[config.mk]
export PLATFORM = ihp-sg13g2
export DESIGN_NAME = axi4_lite_line_fill_flat
export DESIGN_NICKNAME = d
export VERILOG_FILES = /design/src/rtl/axi4_lite_line_fill_if.sv /design/src/rtl/axi4_lite_line_fill.sv /design/src/flat_wrapper.sv
export SDC_FILE = /design/constraint.sdc
export NUM_CORES = 1
export LEC_CHECK = 0
export BUFFER_PORTS_ARGS = -buffer_cell sg13g2_buf_1
export CORE_AREA = 35 35 404 407
export DETAILED_ROUTE_END_ITERATION = 8
export DIE_AREA = 0 0 439 442
export PLACE_DENSITY = 0.49
export SLEW_MARGIN = 20
export SYNTH_ARGS = -nofsm -noshare
export SYNTH_HDL_FRONTEND = slang
export SYNTH_SLANG_ARGS = --single-unit
[constraint.sdc]
create_clock -name clk_i -period 1.7 [get_ports clk_i]
set_clock_uncertainty 0.1 [all_clocks]
set_input_delay 0.17 -clock clk_i [delete_from_list [all_inputs] [get_ports clk_i]]
set_output_delay 0.17 -clock clk_i [all_outputs]
set_load 0.05 [all_outputs]
[src/rtl/axi4_lite_line_fill_if.sv]
// Bundle between the line-fill sequencer, the cache that requests lines and the
// single-word AXI4-Lite read master. The sequencer takes the master modport.
interface axi4_lite_line_fill_if #(
  parameter int AXI_ADDR_WIDTH = 64,
  parameter int AXI_DATA_WIDTH = 32,
  parameter int BLOCK_WORDS    = 16
);
  // req_* and line_* transfer on a cycle where valid & ready are both high;
  // valid may not depend on ready, and payload is held stable while valid waits.
  logic                                  req_valid_i;
  logic                                  req_ready_o;
  logic [AXI_ADDR_WIDTH-1:0]             req_addr_i;
  logic                                  line_valid_o;
  logic                                  line_ready_i;
  logic [BLOCK_WORDS*AXI_DATA_WIDTH-1:0] line_data_o;
  logic                                  line_fault_o;
  logic                                  rd_start_o;
  logic [AXI_ADDR_WIDTH-1:0]             rd_addr_o;
  logic [AXI_DATA_WIDTH-1:0]             rd_data_i;
  logic                                  rd_fault_i;
  logic                                  rd_done_i;
  logic [1:0]                            fill_state;

  modport master (
    input  req_valid_i, req_addr_i, line_ready_i, rd_data_i, rd_fault_i, rd_done_i,
    output req_ready_o, line_valid_o, line_data_o, line_fault_o, rd_start_o,
           rd_addr_o, fill_state
  );

  modport slave (
    output req_valid_i, req_addr_i, line_ready_i, rd_data_i, rd_fault_i, rd_done_i,
    input  req_ready_o, line_valid_o, line_data_o, line_fault_o, rd_start_o,
           rd_addr_o, fill_state
  );
endinterface

[src/rtl/axi4_lite_line_fill.sv]
// Cache-line fill sequencer: turns one line request into BLOCK_WORDS sequential
// single-word reads, packs the returned words and presents the line with a fault flag.
module axi4_lite_line_fill #(
  parameter int AXI_ADDR_WIDTH = 64,
  parameter int AXI_DATA_WIDTH = 32,
  parameter int BLOCK_WORDS    = 16
) (
  input  logic                  clk_i,
  input  logic                  arstn_i,
  axi4_lite_line_fill_if.master bus
);
  localparam int BYTES = AXI_DATA_WIDTH / 8;
  localparam int BSH   = $clog2(BYTES);
  localparam int CW    = $clog2(BLOCK_WORDS);
  localparam int OFFW  = CW + BSH;
  localparam logic [AXI_ADDR_WIDTH-1:0] ALIGN_MASK =
    {{(AXI_ADDR_WIDTH-OFFW){1'b1}}, {OFFW{1'b0}}};
  localparam logic [CW-1:0] LAST = CW'(BLOCK_WORDS - 1);

  typedef enum logic [1:0] {S_IDLE, S_ISSUE, S_WAIT, S_DONE} state_t;

  state_t                                state, state_nxt;
  logic [CW-1:0]                         cnt;
  logic [AXI_ADDR_WIDTH-1:0]             base;
  logic [BLOCK_WORDS*AXI_DATA_WIDTH-1:0] line_data;
  logic                                  line_fault;
  logic                                  req_ready, rd_start, line_valid;
  logic                                  accept, word_ack;

  always_ff @(posedge clk_i or negedge arstn_i) begin
    if (!arstn_i) state <= S_IDLE;
    else          state <= state_nxt;
  end

  always_comb begin
    state_nxt  = state;
    req_ready  = 1'b0;
    rd_start   = 1'b0;
    line_valid = 1'b0;
    case (state)
      S_IDLE: begin
        req_ready = 1'b1;
        if (bus.req_valid_i) state_nxt = S_ISSUE;
      end
      S_ISSUE: begin
        rd_start  = 1'b1;
        state_nxt = S_WAIT;
      end
      S_WAIT: begin
        if (bus.rd_done_i) begin
          if (bus.rd_fault_i || cnt == LAST) state_nxt = S_DONE;
          else                               state_nxt = S_ISSUE;
        end
      end
      S_DONE: begin
        line_valid = 1'b1;
        if (bus.line_ready_i) state_nxt = S_IDLE;
      end
      default: state_nxt = S_IDLE;
    endcase
  end

  assign accept   = (state == S_IDLE) && bus.req_valid_i;
  // Read completions are only meaningful while a read is outstanding.
  assign word_ack = (state == S_WAIT) && bus.rd_done_i;

  always_ff @(posedge clk_i or negedge arstn_i) begin
    if (!arstn_i) begin
      cnt        <= '0;
      base       <= '0;
      line_data  <= '0;
      line_fault <= 1'b0;
    end else begin
      if (accept) begin
        base       <= bus.req_addr_i & ALIGN_MASK;
        cnt        <= '0;
        line_fault <= 1'b0;
      end
      if (word_ack) begin
        line_data[int'(cnt)*AXI_DATA_WIDTH +: AXI_DATA_WIDTH] <= bus.rd_data_i;
        if (bus.rd_fault_i)  line_fault <= 1'b1;
        else if (cnt != LAST) cnt       <= cnt + 1'b1;
      end
    end
  end

  // Base is line-aligned, so OR-ing in the word offset never carries.
  assign bus.rd_addr_o    = base | (AXI_ADDR_WIDTH'(cnt) << BSH);
  assign bus.rd_start_o   = rd_start;
  assign bus.req_ready_o  = req_ready;
  assign bus.line_valid_o = line_valid;
  assign bus.line_data_o  = line_data;
  assign bus.line_fault_o = line_fault;
  assign bus.fill_state   = state;
endmodule
[src/flat_wrapper.sv]
// flat-port wrapper written by rule: the top's interface ports become plain ports
module axi4_lite_line_fill_flat 
#(
  parameter int AXI_ADDR_WIDTH = 64,
  parameter int AXI_DATA_WIDTH = 32,
  parameter int BLOCK_WORDS    = 16
)
  (clk_i, arstn_i, bus_req_valid_i, bus_req_addr_i, bus_line_ready_i, bus_rd_data_i, bus_rd_fault_i, bus_rd_done_i, bus_req_ready_o, bus_line_valid_o, bus_line_data_o, bus_line_fault_o, bus_rd_start_o, bus_rd_addr_o, bus_fill_state);
  axi4_lite_line_fill_if #(.AXI_ADDR_WIDTH(AXI_ADDR_WIDTH), .AXI_DATA_WIDTH(AXI_DATA_WIDTH), .BLOCK_WORDS(BLOCK_WORDS)) bus_i ();
  input  logic clk_i;
  input  logic arstn_i;
  input wire logic [$bits(bus_i.req_valid_i)-1:0] bus_req_valid_i;
  input wire logic [$bits(bus_i.req_addr_i)-1:0] bus_req_addr_i;
  input wire logic [$bits(bus_i.line_ready_i)-1:0] bus_line_ready_i;
  input wire logic [$bits(bus_i.rd_data_i)-1:0] bus_rd_data_i;
  input wire logic [$bits(bus_i.rd_fault_i)-1:0] bus_rd_fault_i;
  input wire logic [$bits(bus_i.rd_done_i)-1:0] bus_rd_done_i;
  output wire logic [$bits(bus_i.req_ready_o)-1:0] bus_req_ready_o;
  output wire logic [$bits(bus_i.line_valid_o)-1:0] bus_line_valid_o;
  output wire logic [$bits(bus_i.line_data_o)-1:0] bus_line_data_o;
  output wire logic [$bits(bus_i.line_fault_o)-1:0] bus_line_fault_o;
  output wire logic [$bits(bus_i.rd_start_o)-1:0] bus_rd_start_o;
  output wire logic [$bits(bus_i.rd_addr_o)-1:0] bus_rd_addr_o;
  output wire logic [$bits(bus_i.fill_state)-1:0] bus_fill_state;
  assign bus_i.req_valid_i = bus_req_valid_i;
  assign bus_i.req_addr_i = bus_req_addr_i;
  assign bus_i.line_ready_i = bus_line_ready_i;
  assign bus_i.rd_data_i = bus_rd_data_i;
  assign bus_i.rd_fault_i = bus_rd_fault_i;
  assign bus_i.rd_done_i = bus_rd_done_i;
  assign bus_req_ready_o = bus_i.req_ready_o;
  assign bus_line_valid_o = bus_i.line_valid_o;
  assign bus_line_data_o = bus_i.line_data_o;
  assign bus_line_fault_o = bus_i.line_fault_o;
  assign bus_rd_start_o = bus_i.rd_start_o;
  assign bus_rd_addr_o = bus_i.rd_addr_o;
  assign bus_fill_state = bus_i.fill_state;
  axi4_lite_line_fill #(.AXI_ADDR_WIDTH(AXI_ADDR_WIDTH), .AXI_DATA_WIDTH(AXI_DATA_WIDTH), .BLOCK_WORDS(BLOCK_WORDS)) u_core (.clk_i(clk_i), .arstn_i(arstn_i), .bus(bus_i));
endmodule
Word-level counts from Yosys, hierarchy flattened. Cells that the tools add are included.

Word-level logic and storage cells: 39. Bits in writable memories: 0. Bits of input ports: 102. Bits in registers: 577. Memories: 0. Latch bits: 0. Memory bits (read-only): 0. Output and inout bits: 582.

Div/mod/pow operators: 0. $mul: 0. Bitwise logic cells: 1. $add $sub $neg: 2. Reductions and logical operators: 5. Equal/unequal tests: 8. Shift operators: 2. Mux-type cells: 16. $lt $le $gt $ge: 0.

Operators by type and width (number): $bwmux 512 (1); $shift 32x33->512 const A (1); $shiftx 32x33->512 (1); $or 64x6->64 (1); $neg 9->33 (1); $mux 4 (4); $mux 2 (4); $pmux 2 s4 (1); $mux 1 (6); $ne 2x2->1 const B (3); $add 4x1->4 const B (1); $eq 2x2->1 const B (2); $eq 4x4->1 const B (1); $ne 4x4->1 const B (1); $reduce_and 3->1 (1); $eq 2x1->1 const B (1); $logic_and 1x1->1 (2); $logic_not 2->1 (1); $logic_or 1x1->1 (1).

Longest topological paths before layout. Gate-level depths: netlist of run 1.

Word-level depth: 6. Gate-level depth with buffers: 8. Depth with buffers taken out: 4.

Least setup slack after synthesis of run 1. Ideal clock, no wire load.

Kind: reg-to-reg. From: register u_core.state[0], in the netlist u_core.bus.fill_state[0]. To: register u_core.line_data[10], in the netlist u_core.bus.line_data_o[10]. Slack: 0.073 ns. Data required time: 1.477 ns. Arrival: 1.404 ns. Cell stages (with the launch flop): 8. Cells stage by stage: dfrbpq_1 -> buf_16 -> nand3b_1 -> buf_4 -> nand2b_2 -> nor4_2 -> buf_8 -> mux2_1.

Word-level cells in the longest chain between the ends: 2.

Ends and longest elaborated chain: from (decl) (line axi4_lite_line_fill.sv:22) `state_t state, state_nxt;`; from (signal assigned) (line axi4_lite_line_fill.sv:32) `else state <= state_nxt;`; $eq 2x2->1 (line axi4_lite_line_fill.sv:65) `assign word_ack = (state == S_WAIT) && bus.rd_done_i;`; $logic_and 1x1->1 (line axi4_lite_line_fill.sv:65); to (signal, indexed assignment) (line axi4_lite_line_fill.sv:80) `line_data[int'(cnt)*AXI_DATA_WIDTH +: AXI_DATA_WIDTH] <= bus.rd_data_i;`; to (decl) (line axi4_lite_line_fill.sv:25) `logic [BLOCK_WORDS*AXI_DATA_WIDTH-1:0] line_data;`.

No other way between the ends. A chain may end at the register's enable or synchronous reset.

Final worst setup path of run 1.
From: register u_core.state[0], in the netlist u_core.bus.fill_state[0]. To: register u_core.line_data[44], in the netlist u_core.bus.line_data_o[44].

The elaborated chain is that of the path after synthesis.

==> results of run 1 <==
[metrics by stage]
step | setup WS (ns) | total power, W | cells | hold slack [ns] | util [%]
floorplan | 0.0731 | 0.0328 | 1339 | 0.158 | -
global placement | 0.0755 | 0.0369 | 2182 | 0.186 | 34.8
detailed placement | 0.0890 | 0.0370 | 2182 | 0.197 | 34.8
CTS | 0.146 | 0.0497 | 2370 | 0.000166 | 39.2
global route | 0.00499 | 0.0510 | 2375 | 0.0675 | 39.3
finish | 0.168 | 0.0493 | 2375 | 0.150 | 39.3
[worst register-to-register path, stage delays in order, from the launching register on]
cell and delay [ns]:
dfrbpq_1 0.18, nand3b_1 0.16, buf_1 0.12, or2_1 0.16, nor3_2 0.16, buf_8 0.15, buf_2 0.18, mux2_1 0.19
[state kept, by name, summed over array words and instances (netlist names)]
register,count
u_core.cnt,4
u_core.base,58
u_core.bus.line_data_o,512
u_core.bus.fill_state,2
u_core.bus.line_fault_o,1
[placed cells by master, fill, tap and decap left out]
cell type / Yosys / layout
buf_2: 42 / 54
nand2b_2: 1 / 1
nand4_1: 2 / 2
a21oi_1: 3 / 3
or2_1: 3 / 3
a21o_1: 1 / 1
dlygate4sd3_1: 0 / 94
nand2_1: 7 / 7
nor2b_1: 4 / 4
buf_4: 2 / 13
inv_1: 2 / 3
a221oi_1: 1 / 1
nor2_1: 3 / 3
buf_16: 1 / 99
buf_1: 77 / 872
inv_2: 1 / 1
and2_1: 5 / 5
dfrbpq_1: 577 / 577
nand3b_1: 2 / 2
buf_8: 9 / 34
o21ai_1: 4 / 4
nor2_2: 8 / 8
tielo: 1 / 2
nor4_2: 1 / 1
nand2b_1: 2 / 2
mux2_1: 571 / 571
nor3_2: 7 / 7
and3_1: 1 / 1
[layer usage]
metal	part of all wire, %	vias to the layer above	wire length, um	GRT usage, %
Metal2	53	6983	65000	19.0
Metal5	0	-	0	0
Metal1	-	7221	-	-
Metal3	47	85	57700	13.7
Metal4	0.49	0	598	0
[what timing repair did]
item,4_1_cts,5_1_grt
setup endpoints to repair,0,0
endpoints found under the hold margin,144,40
hold buffers,89,5
[cells by family after synthesis]
kind of cell,Yosys count,share of synthesized area (%)
compound gates,9,0.224
buf+inv,134,3.08
flops,577,69.9
mux,571,25.6
other cells,1,0.0179
simple gates,46,1.23
[report_power, final]
group	switching (W)	internal (W)
Clock	0.00417	0.00837
Sequential	0.00131	0.0233
Combinational	0.00875	0.00340
[how the worst max path moves through the flow]
stage          slack [ns]                                 start                                 endpoint
6_report             0.17  u_core.bus.fill_state[0]$_DFFE_PN0P_   u_core.bus.line_data_o[44]$_DFFE_PN0P_
2_1_floorplan        0.07  u_core.bus.fill_state[0]$_DFFE_PN0P_   u_core.bus.line_data_o[10]$_DFFE_PN0P_
4_1_cts              0.15               u_core.cnt[0]$_DFF_PN0_  u_core.bus.line_data_o[252]$_DFFE_PN0P_
5_1_grt             0.005               u_core.cnt[0]$_DFF_PN0_   u_core.bus.line_data_o[46]$_DFFE_PN0P_
3_3_place_gp         0.08                         bus_rd_done_i   u_core.bus.line_data_o[43]$_DFFE_PN0P_
3_5_place_dp         0.09                         bus_rd_done_i   u_core.bus.line_data_o[57]$_DFFE_PN0P_
[final cells by class]
type | count | area (um2)
fill | 7882 | 82100
inverter | 3 | 18.1
clock buffer | 98 | 4450
clock inverter | 1 | 5.44
multi-input combinational | 626 | 10900
tie | 2 | 14.5
sequential | 577 | 28300
timing repair buffer | 1068 | 9390
==> results.cfg, run 1 <==
[status]
outcome = finished, violations left
failing_checks = max-fanout violations

[hold_path]
number_of_cells_traversed_by_the_worst_hold_path = 4
hp-class = in -> reg
min-delay-start = bus_rd_done_i
timing.hold.worst_endpoint = u_core.bus.line_fault_o$_DFF_PN0_

[logic_synthesis]
avgSynthCellArea_um2 = 30.2
netlist_top_cells_count = dfrbpq_1 (577), mux2_1 (571), buf_1 (77)
synth.yosys.warnings = 1
dominantRegCellSynth = dfrbpq_1
synthMostInstantiatedCell = dfrbpq_1
synth.cell_area_um2 = 40500
synthesis.instances = 1338
number_of_flip_flops_and_latches_in_the_synthesized_netlist = 577
post_synth_main_area_contributors = dfrbpq_1 (70%), mux2_1 (26%), buf_1 (1.4%)
ys_types = 27
synth_seq_area_share_pct = 69.9
synthDominantAreaCellType = dfrbpq_1
netlist.area_leader.share_pct = 69.9

[layout]
post-route-cell-area_um2 = 53100
drive_gt1_share_pct = 9.18
insertedDiodeCount = 0
synthToLayoutAreaGrowth_pct = 31.2
net_count_reported_at_finish = 2470

[detailed_routing]
antenna_left = 0
overall_via_count_from_detail_route = 14300
detail_route.iter0.violations = 620
initial_drt_pass_iterations = 4
routed_via_density = 6.02
drt-total-wl_mm = 123
drt_drc_violations_left = 0
drt-wirelength-per-cell_um = 51.9

[critical_path]
worst-endpoint-arrival_ns = 1.63
rrSetupSlack_ns = 0.17
cp.required_ns = 1.80
worst-setup-path-type = reg -> reg
worst_r2r_startpoint = u_core.bus.fill_state[0]$_DFFE_PN0P_
r2r.worst_path.cells = 7
cp_slowest_stage_delay_ns = 0.19
slowest_stage = mux2_1
timing.critical_path.depth = 7
crit_path_start_kind = register
critical_path.cell_chain = nand3b_1 > buf_1 > or2_1 > nor3_2 > buf_8 > buf_2 > mux2_1
crit_family = simple AND/OR/NAND/NOR gates
timing.critical_path.buf_inv = 3
critical_path.reg2reg.endpoint = u_core.bus.line_data_o[44]$_DFFE_PN0P_
timing.critical_path.fanout_max = 8
endpoint_kind = register

[sta]
max_fanout_violation_count = 1
tightest_slew_ns = 0.336
part_of_the_cycle_the_worst_path_needs_pct = 90.1
max_freq_ghz = 0.653
finalHoldViolCount = 0
fin_tns_setup_ns = 0
grt_setup_unrepaired = false
timing.max_slew.rel_slack_pct = 86.6
final_number_of_max_transition_violations = 0
timing.final.setup_violations = 0
final_period_minus_worst_setup_slack_ns = 1.53

[clock_tree]
cts_sinks = 577
insertion_delay_ns = 0.35
cts-htree-levels = 4
cts_post_setup_buffers_inserted = 0
cts-root-to-sink-buffers = 3
cts-buffers-inserted = 90
cts.root.buffer_cell = buf_16
tritoncts = built
clk_pin_slew_worst_paths_ns = 0.03
ctsResizeCount = 0

[global_route]
grt_pass1_wl_mm = 165
grt_pass1_vias = 16300
grtUsageTotal_pct = 8.05
grt_start_max_net_pins = 17
global_route.overflow_total = 0
antenna_violations_before_repair = 0

[floorplan]
ios = 684
nWellTaps = 0
floorplan.die.height_um = 442
area_inside_the_core_boundary_um2 = 135000
fp.dieArea_um2 = 194000
die-width_um = 439
initial_core_util_pct = 29.9
rows = 97

[placed_design]
port_buffers = 675
final_estimated_routing_congestion_in_global_placement = 0.617
hpwlAfterDp_mm = 101
dpl-instance-area_um2 = 47100

[flow_run]
max_cap_violations = 0

[power]
vdd_drop_max_mv = 11.9
leakagePower_nw = 5560
power_density_nw_per_um2 = 929
(Power assumes the default switching activity.)
==> run 2: changes to the inputs <==
PLACE_DENSITY = 0.6   (was 0.49)
==> run 2 against run 1 <==
The flow still finishes with violations (max-fanout violations). Register-to-register slack worse by 0.07 ns. Non-clock buffer count is 27 lower. Power hardly changed. Wire length is 2.2% lower. Clock power hardly changed. Cell area is 0.56% lower. Critical endpoint is now u_core.bus.line_data_o[215]$_DFFE_PN0P_. Largest power group unchanged.
==> results.cfg, run 2 (synthesized netlist as in run 1, its figures left out) <==
[flow_run]
max_cap_violations = 0

[layout]
insertedDiodeCount = 0
net_count_reported_at_finish = 2443
final_common_cell = buf_1
final_util_pct = 39.1
most-common-layout-cells = buf_1 (851), dfrbpq_1 (577), mux2_1 (571)
finish.cell_count_without_fillers = 2348
synthToLayoutAreaGrowth_pct = 30.4
drive_gt1_share_pct = 9.41
flip_flop_count_of_the_largest_register_after_layout = 512
post-route-cell-area_um2 = 52800

[hold_path]
min-delay-start = bus_rd_data_i[24]
timing.hold.worst_endpoint = u_core.bus.line_data_o[504]$_DFFE_PN0P_
number_of_cells_traversed_by_the_worst_hold_path = 2
hp-class = in -> reg

[clock_tree]
clk_pin_slew_worst_paths_ns = 0.02
cts-root-to-sink-buffers = 3
cts-htree-levels = 4
cts_sinks = 577
cts.root.buffer_cell = buf_16
tritoncts = built
insertion_delay_ns = 0.33
cts-buffers-inserted = 90

[critical_path]
crit_path_start_kind = register
critical_path.cell_chain = nor2b_1 > nand4_1 > buf_1 > nor2_2 > buf_8 > buf_2 > mux2_1
crit_path_start = u_core.bus.fill_state[1]$_DFFE_PN0P_
worst-setup-path-type = reg -> reg
timing.critical_path.fanout_max = 8
worst-endpoint-arrival_ns = 1.71
slowest_stage = dfrbpq_1
timing.critical_path.depth = 7
endpoint_kind = register
rrSetupSlack_ns = 0.10
cp.required_ns = 1.82
r2r.worst_path.cells = 7
timing.critical_path.buf_inv = 3
worst_r2r_startpoint = u_core.bus.fill_state[1]$_DFFE_PN0P_
crit_family = buffers and inverters
cp_slowest_stage_delay_ns = 0.24
critical_path.reg2reg.endpoint = u_core.bus.line_data_o[215]$_DFFE_PN0P_

[detailed_routing]
drt_drc_violations_left = 0
routed_via_density = 6.16
routed_wire_length_on_metal4_mm = 1.67
overall_via_count_from_detail_route = 14500
antenna_left = 0
routed_metal2_length_mm = 61.7
initial_drt_pass_iterations = 5
detail_route.iter0.violations = 684
wl_metal3_mm = 57.1
drt-total-wl_mm = 121
drt-wirelength-per-cell_um = 51.3

[floorplan]
floorplan.die.height_um = 442
nWellTaps = 0
initial_core_util_pct = 29.9
fp.dieArea_um2 = 194000
rows = 97
ios = 684
area_inside_the_core_boundary_um2 = 135000
die-width_um = 439

[placed_design]
dpl-instance-area_um2 = 46900
final_estimated_routing_congestion_in_global_placement = 0.613
port_buffers = 675
hpwlAfterDp_mm = 98.5
place.detailed.instances = 2164

[power]
vdd_drop_max_mv = 9.44
leakagePower_nw = 5590
power.clock.fraction_pct = 25.5
sw_frac_of_total_pct = 29.0
power.combinational.fraction_pct = 24.6
p_sw_w = 0.0143
power_density_nw_per_um2 = 934
power.sequential.fraction_pct = 49.9
cell_internal_pwr_w = 0.0350

[sta]
tightest_slew_ns = 0.329
fin_tns_setup_ns = 0
timing.max_slew.rel_slack_pct = 86.9
part_of_the_cycle_the_worst_path_needs_pct = 94.0
final_period_minus_worst_setup_slack_ns = 1.60
max_fanout_violation_count = 1
timing.final.setup_violations = 0
hold_ws_ns = 0.0770
max_freq_ghz = 0.626
grt_setup_unrepaired = false
finalHoldViolCount = 0
final_number_of_max_transition_violations = 0

[status]
outcome = finished, violations left
failing_checks = max-fanout violations

[global_route]
grtUsageTotal_pct = 7.82
grt_pass1_wl_mm = 162
grt_start_max_net_pins = 17
global_route.overflow_total = 0
grt_pass1_vias = 16000
antenna_violations_before_repair = 0
run 2: changes by cell type in the layout (fill, tap and decap cells not counted):
| cell | change |
|---|---|
| buf_1 | -21 |
| buf_4 | +15 |
| dlygate4sd3_1 | -9 |
| buf_2 | -6 |
| buf_8 | -5 |
| buf_16 | -1 |
run 2: cell type report:
class                      count  area, um2
clock buffer                  98       4450
clock inverter                 1       5.44
fill                        7821      82400
inverter                       3       18.1
multi-input combinational    626      10900
sequential                   577      28300
tie                            2       14.5
timing repair buffer        1041       9090
run 2: routing by layer:
layer	track usage, %	vias to the layer above	part of all wire [%]
Metal5	0	-	0
Metal4	0.149	0	1.4
Metal1	-	7142	-
Metal2	18.1	7163	51
Metal3	13.4	151	47
run 2: worst max path at each step:
stage / slack (ns) / end
5_1_grt: 0.007 / u_core.bus.line_data_o[223]$_DFFE_PN0P_
6_report: 0.10 / u_core.bus.line_data_o[215]$_DFFE_PN0P_
3_5_place_dp: 0.05 / u_core.bus.line_data_o[215]$_DFFE_PN0P_
3_3_place_gp: 0.07 / u_core.bus.line_data_o[215]$_DFFE_PN0P_
2_1_floorplan: 0.07 / u_core.bus.line_data_o[10]$_DFFE_PN0P_
4_1_cts: 0.03 / u_core.bus.line_data_o[223]$_DFFE_PN0P_
run 2: what timing repair did:
item,4_1_cts,5_1_grt
hold endpoints to repair,105,4
gates resized for setup,0,0
hold buffers,84,1
setup buffers,0,0
run 2: metrics by stage:
stage	power, W	setup WS, ns
final	0.0493	0.102
after global routing	0.0507	0.00697
after CTS	0.0496	0.0344
after detailed placement	0.0369	0.0541
after global placement	0.0368	0.0737
after floorplan	0.0328	0.0731
run 2: power groups by stage:
stage                     logic, W  registers [W]  clock network [W]
after detailed placement    0.0122         0.0247                  0
after CTS                   0.0123         0.0246             0.0126
final                       0.0122         0.0246             0.0126
after global routing        0.0128         0.0249             0.0131
after global placement      0.0122         0.0246                  0
after floorplan            0.00268         0.0301                  0
==> run 3: changes to the inputs <==
REMOVE_ABC_BUFFERS = 1   (was default)
==> run 3 against run 2 <==
The flow still finishes with violations (max-fanout violations). Count of clock-buffer cells in the layout unchanged. Power up 0.16%. Sequential power about the same. Fmax up 1.1%. Die area unchanged. Wire length up 1.7%. Clock power about the same. Sequential share of layout area down 0.68 points. Via count about the same. Setup slack better by 0.017 ns. First-iteration DRC count down 3.9%. Non-clock buffer count up 16.
==> results.cfg, run 3 (synthesized netlist as in run 1, its figures left out) <==
[status]
outcome = finished, violations left
failing_checks = max-fanout violations

[layout]
most-common-layout-cells = buf_1 (844), dfrbpq_1 (577), mux2_1 (571)
fillCellCount = 7782
post-route-cell-area_um2 = 53500
net_count_reported_at_finish = 2459
insertedDiodeCount = 0
drive_gt1_share_pct = 10.0
synthToLayoutAreaGrowth_pct = 32.1
final_common_cell = buf_1
layout.area.seq_um2 = 28300
multi_input_comb_area_um2 = 10900
flip_flop_count_of_the_largest_register_after_layout = 512
final_util_pct = 39.6

[floorplan]
floorplan.die.height_um = 442
initial_core_util_pct = 29.9
rows = 97
area_inside_the_core_boundary_um2 = 135000
ios = 684
die-width_um = 439
nWellTaps = 0
fp.dieArea_um2 = 194000

[global_route]
global_route.overflow_total = 0
grt_pass1_vias = 16200
grt_start_max_net_pins = 17
grtUsageTotal_pct = 7.94
antenna_violations_before_repair = 0
grt_pass1_wl_mm = 163

[placed_design]
hpwlAfterDp_mm = 98.7
dpl-instance-area_um2 = 47500
port_buffers = 675
final_estimated_routing_congestion_in_global_placement = 0.636

[sta]
fin_tns_setup_ns = 0
final_number_of_max_transition_violations = 0
grt_setup_unrepaired = false
final_period_minus_worst_setup_slack_ns = 1.58
max_fanout_violation_count = 1
finalHoldViolCount = 0
part_of_the_cycle_the_worst_path_needs_pct = 93.0
timing.max_slew.rel_slack_pct = 86.6
tightest_slew_ns = 0.335
max_freq_ghz = 0.632
timing.final.setup_violations = 0

[power]
power_density_nw_per_um2 = 924
leakagePower_nw = 5570
power.clock.fraction_pct = 25.4
vdd_drop_max_mv = 12.5
p_sw_w = 0.0143
sw_frac_of_total_pct = 29.0
power.sequential.fraction_pct = 49.8
power.combinational.fraction_pct = 24.9
cell_internal_pwr_w = 0.0351
post-layout-total-power_w = 0.0494

[critical_path]
critical_path.cell_chain = nand3b_1 > nand2b_2 > nor4_2 > buf_8 > buf_1 > mux2_1
endpoint_kind = register
worst-endpoint-arrival_ns = 1.69
worst-setup-path-type = reg -> reg
crit_path_start_kind = register
cp_slowest_stage_delay_ns = 0.25
timing.critical_path.fanout_max = 7
slowest_stage = dfrbpq_1
cp.required_ns = 1.81

[detailed_routing]
routed_metal2_length_mm = 58.6
antenna_left = 0
drt-wirelength-per-cell_um = 51.8
drt-total-wl_mm = 123
routed_wire_length_on_metal4_um = 911
routed_via_density = 6.12
initial_drt_pass_iterations = 4
drt_drc_violations_left = 0
wl_metal3_mm = 63.1
overall_via_count_from_detail_route = 14500
detail_route.iter0.violations = 657

[clock_tree]
insertion_delay_ns = 0.34
cts.root.buffer_cell = buf_16
cts-root-to-sink-buffers = 3
cts-htree-levels = 4
cts-buffers-inserted = 90
tritoncts = built
clk_pin_slew_worst_paths_ns = 0.03
cts_sinks = 577

[flow_run]
max_cap_violations = 0

[hold_path]
hp-class = in -> reg
[run 3: cell count changes in the layout (fill, tap and decap cells not counted)]
cell	previous run	this run
buf_16	98	103
dlygate4sd3_1	85	92
buf_2	48	42
buf_4	28	23
buf_8	29	51
buf_1	851	844
[run 3: critical path: cells and delay by family (launching register included)]
family | cells | cell delay [ns]
buffers and inverters | 2 | 0.31
flip-flops | 1 | 0.25
multiplexers | 1 | 0.18
AND/OR/NAND/NOR | 3 | 0.61
[run 3: timing repair]
action	in CTS	in global routing
hold buffers	92	0
setup buffers	0	2
endpoints found under the hold margin	145	0
gates resized for setup	0	2
setup endpoints to repair	0	32
[run 3: power groups by stage]
stage | clock network (W) | registers, W | logic (W)
after floorplan | 0 | 0.0301 | 0.00257
after global placement | 0 | 0.0246 | 0.0122
after detailed placement | 0 | 0.0247 | 0.0122
after CTS | 0.0126 | 0.0246 | 0.0124
after global routing | 0.0131 | 0.0248 | 0.0128
final | 0.0125 | 0.0246 | 0.0123
[run 3: metal layers]
layer   global-route usage [%]  part of all wire, %  up-vias
Metal1                       -                    -     7200
Metal5                       0                    0        -
Metal3                    14.8                   51      113
Metal4                       0                 0.74        0
Metal2                    17.1                   48     7155
[run 3: cell type report]
cell class | instances | area share (%)
clock inverter | 1 | 0.0102
clock buffer | 98 | 8.31
timing repair buffer | 1057 | 18.3
inverter | 3 | 0.0339
multi-input combinational | 626 | 20.5
tie | 2 | 0.0271
sequential | 577 | 52.9
[run 3: worst paths after layout]
kind	start	to	cells after the start	slack, ns
min in group asynchronous	arstn_i	u_core.bus.line_data_o[408]$_DFFE_PN0P_	3	0.13
hold reg to reg	u_core.bus.line_fault_o$_DFF_PN0_	u_core.bus.line_fault_o$_DFF_PN0_	2	0.20
setup / recovery	u_core.bus.fill_state[1]$_DFFE_PN0P_	u_core.bus.line_data_o[5]$_DFFE_PN0P_	6	0.12
hold / removal	bus_rd_done_i	u_core.bus.fill_state[0]$_DFFE_PN0P_	4	0.08
max in group asynchronous	arstn_i	u_core.base[13]$_DFFE_PN0P_	5	0.78
setup reg to reg	u_core.bus.fill_state[1]$_DFFE_PN0P_	u_core.bus.line_data_o[5]$_DFFE_PN0P_	6	0.12
[run 3: per-stage QoR]
step / setup WS [ns] / std cells / hold slack (ns)
floorplan: -1.11 / 1208 / 0.158
global placement: 0.0674 / 2171 / 0.186
global route: 0.00726 / 2364 / 0.00877
detailed placement: 0.0436 / 2171 / 0.185
finish: 0.119 / 2364 / 0.0816
CTS: 0.0624 / 2362 / 0.0111
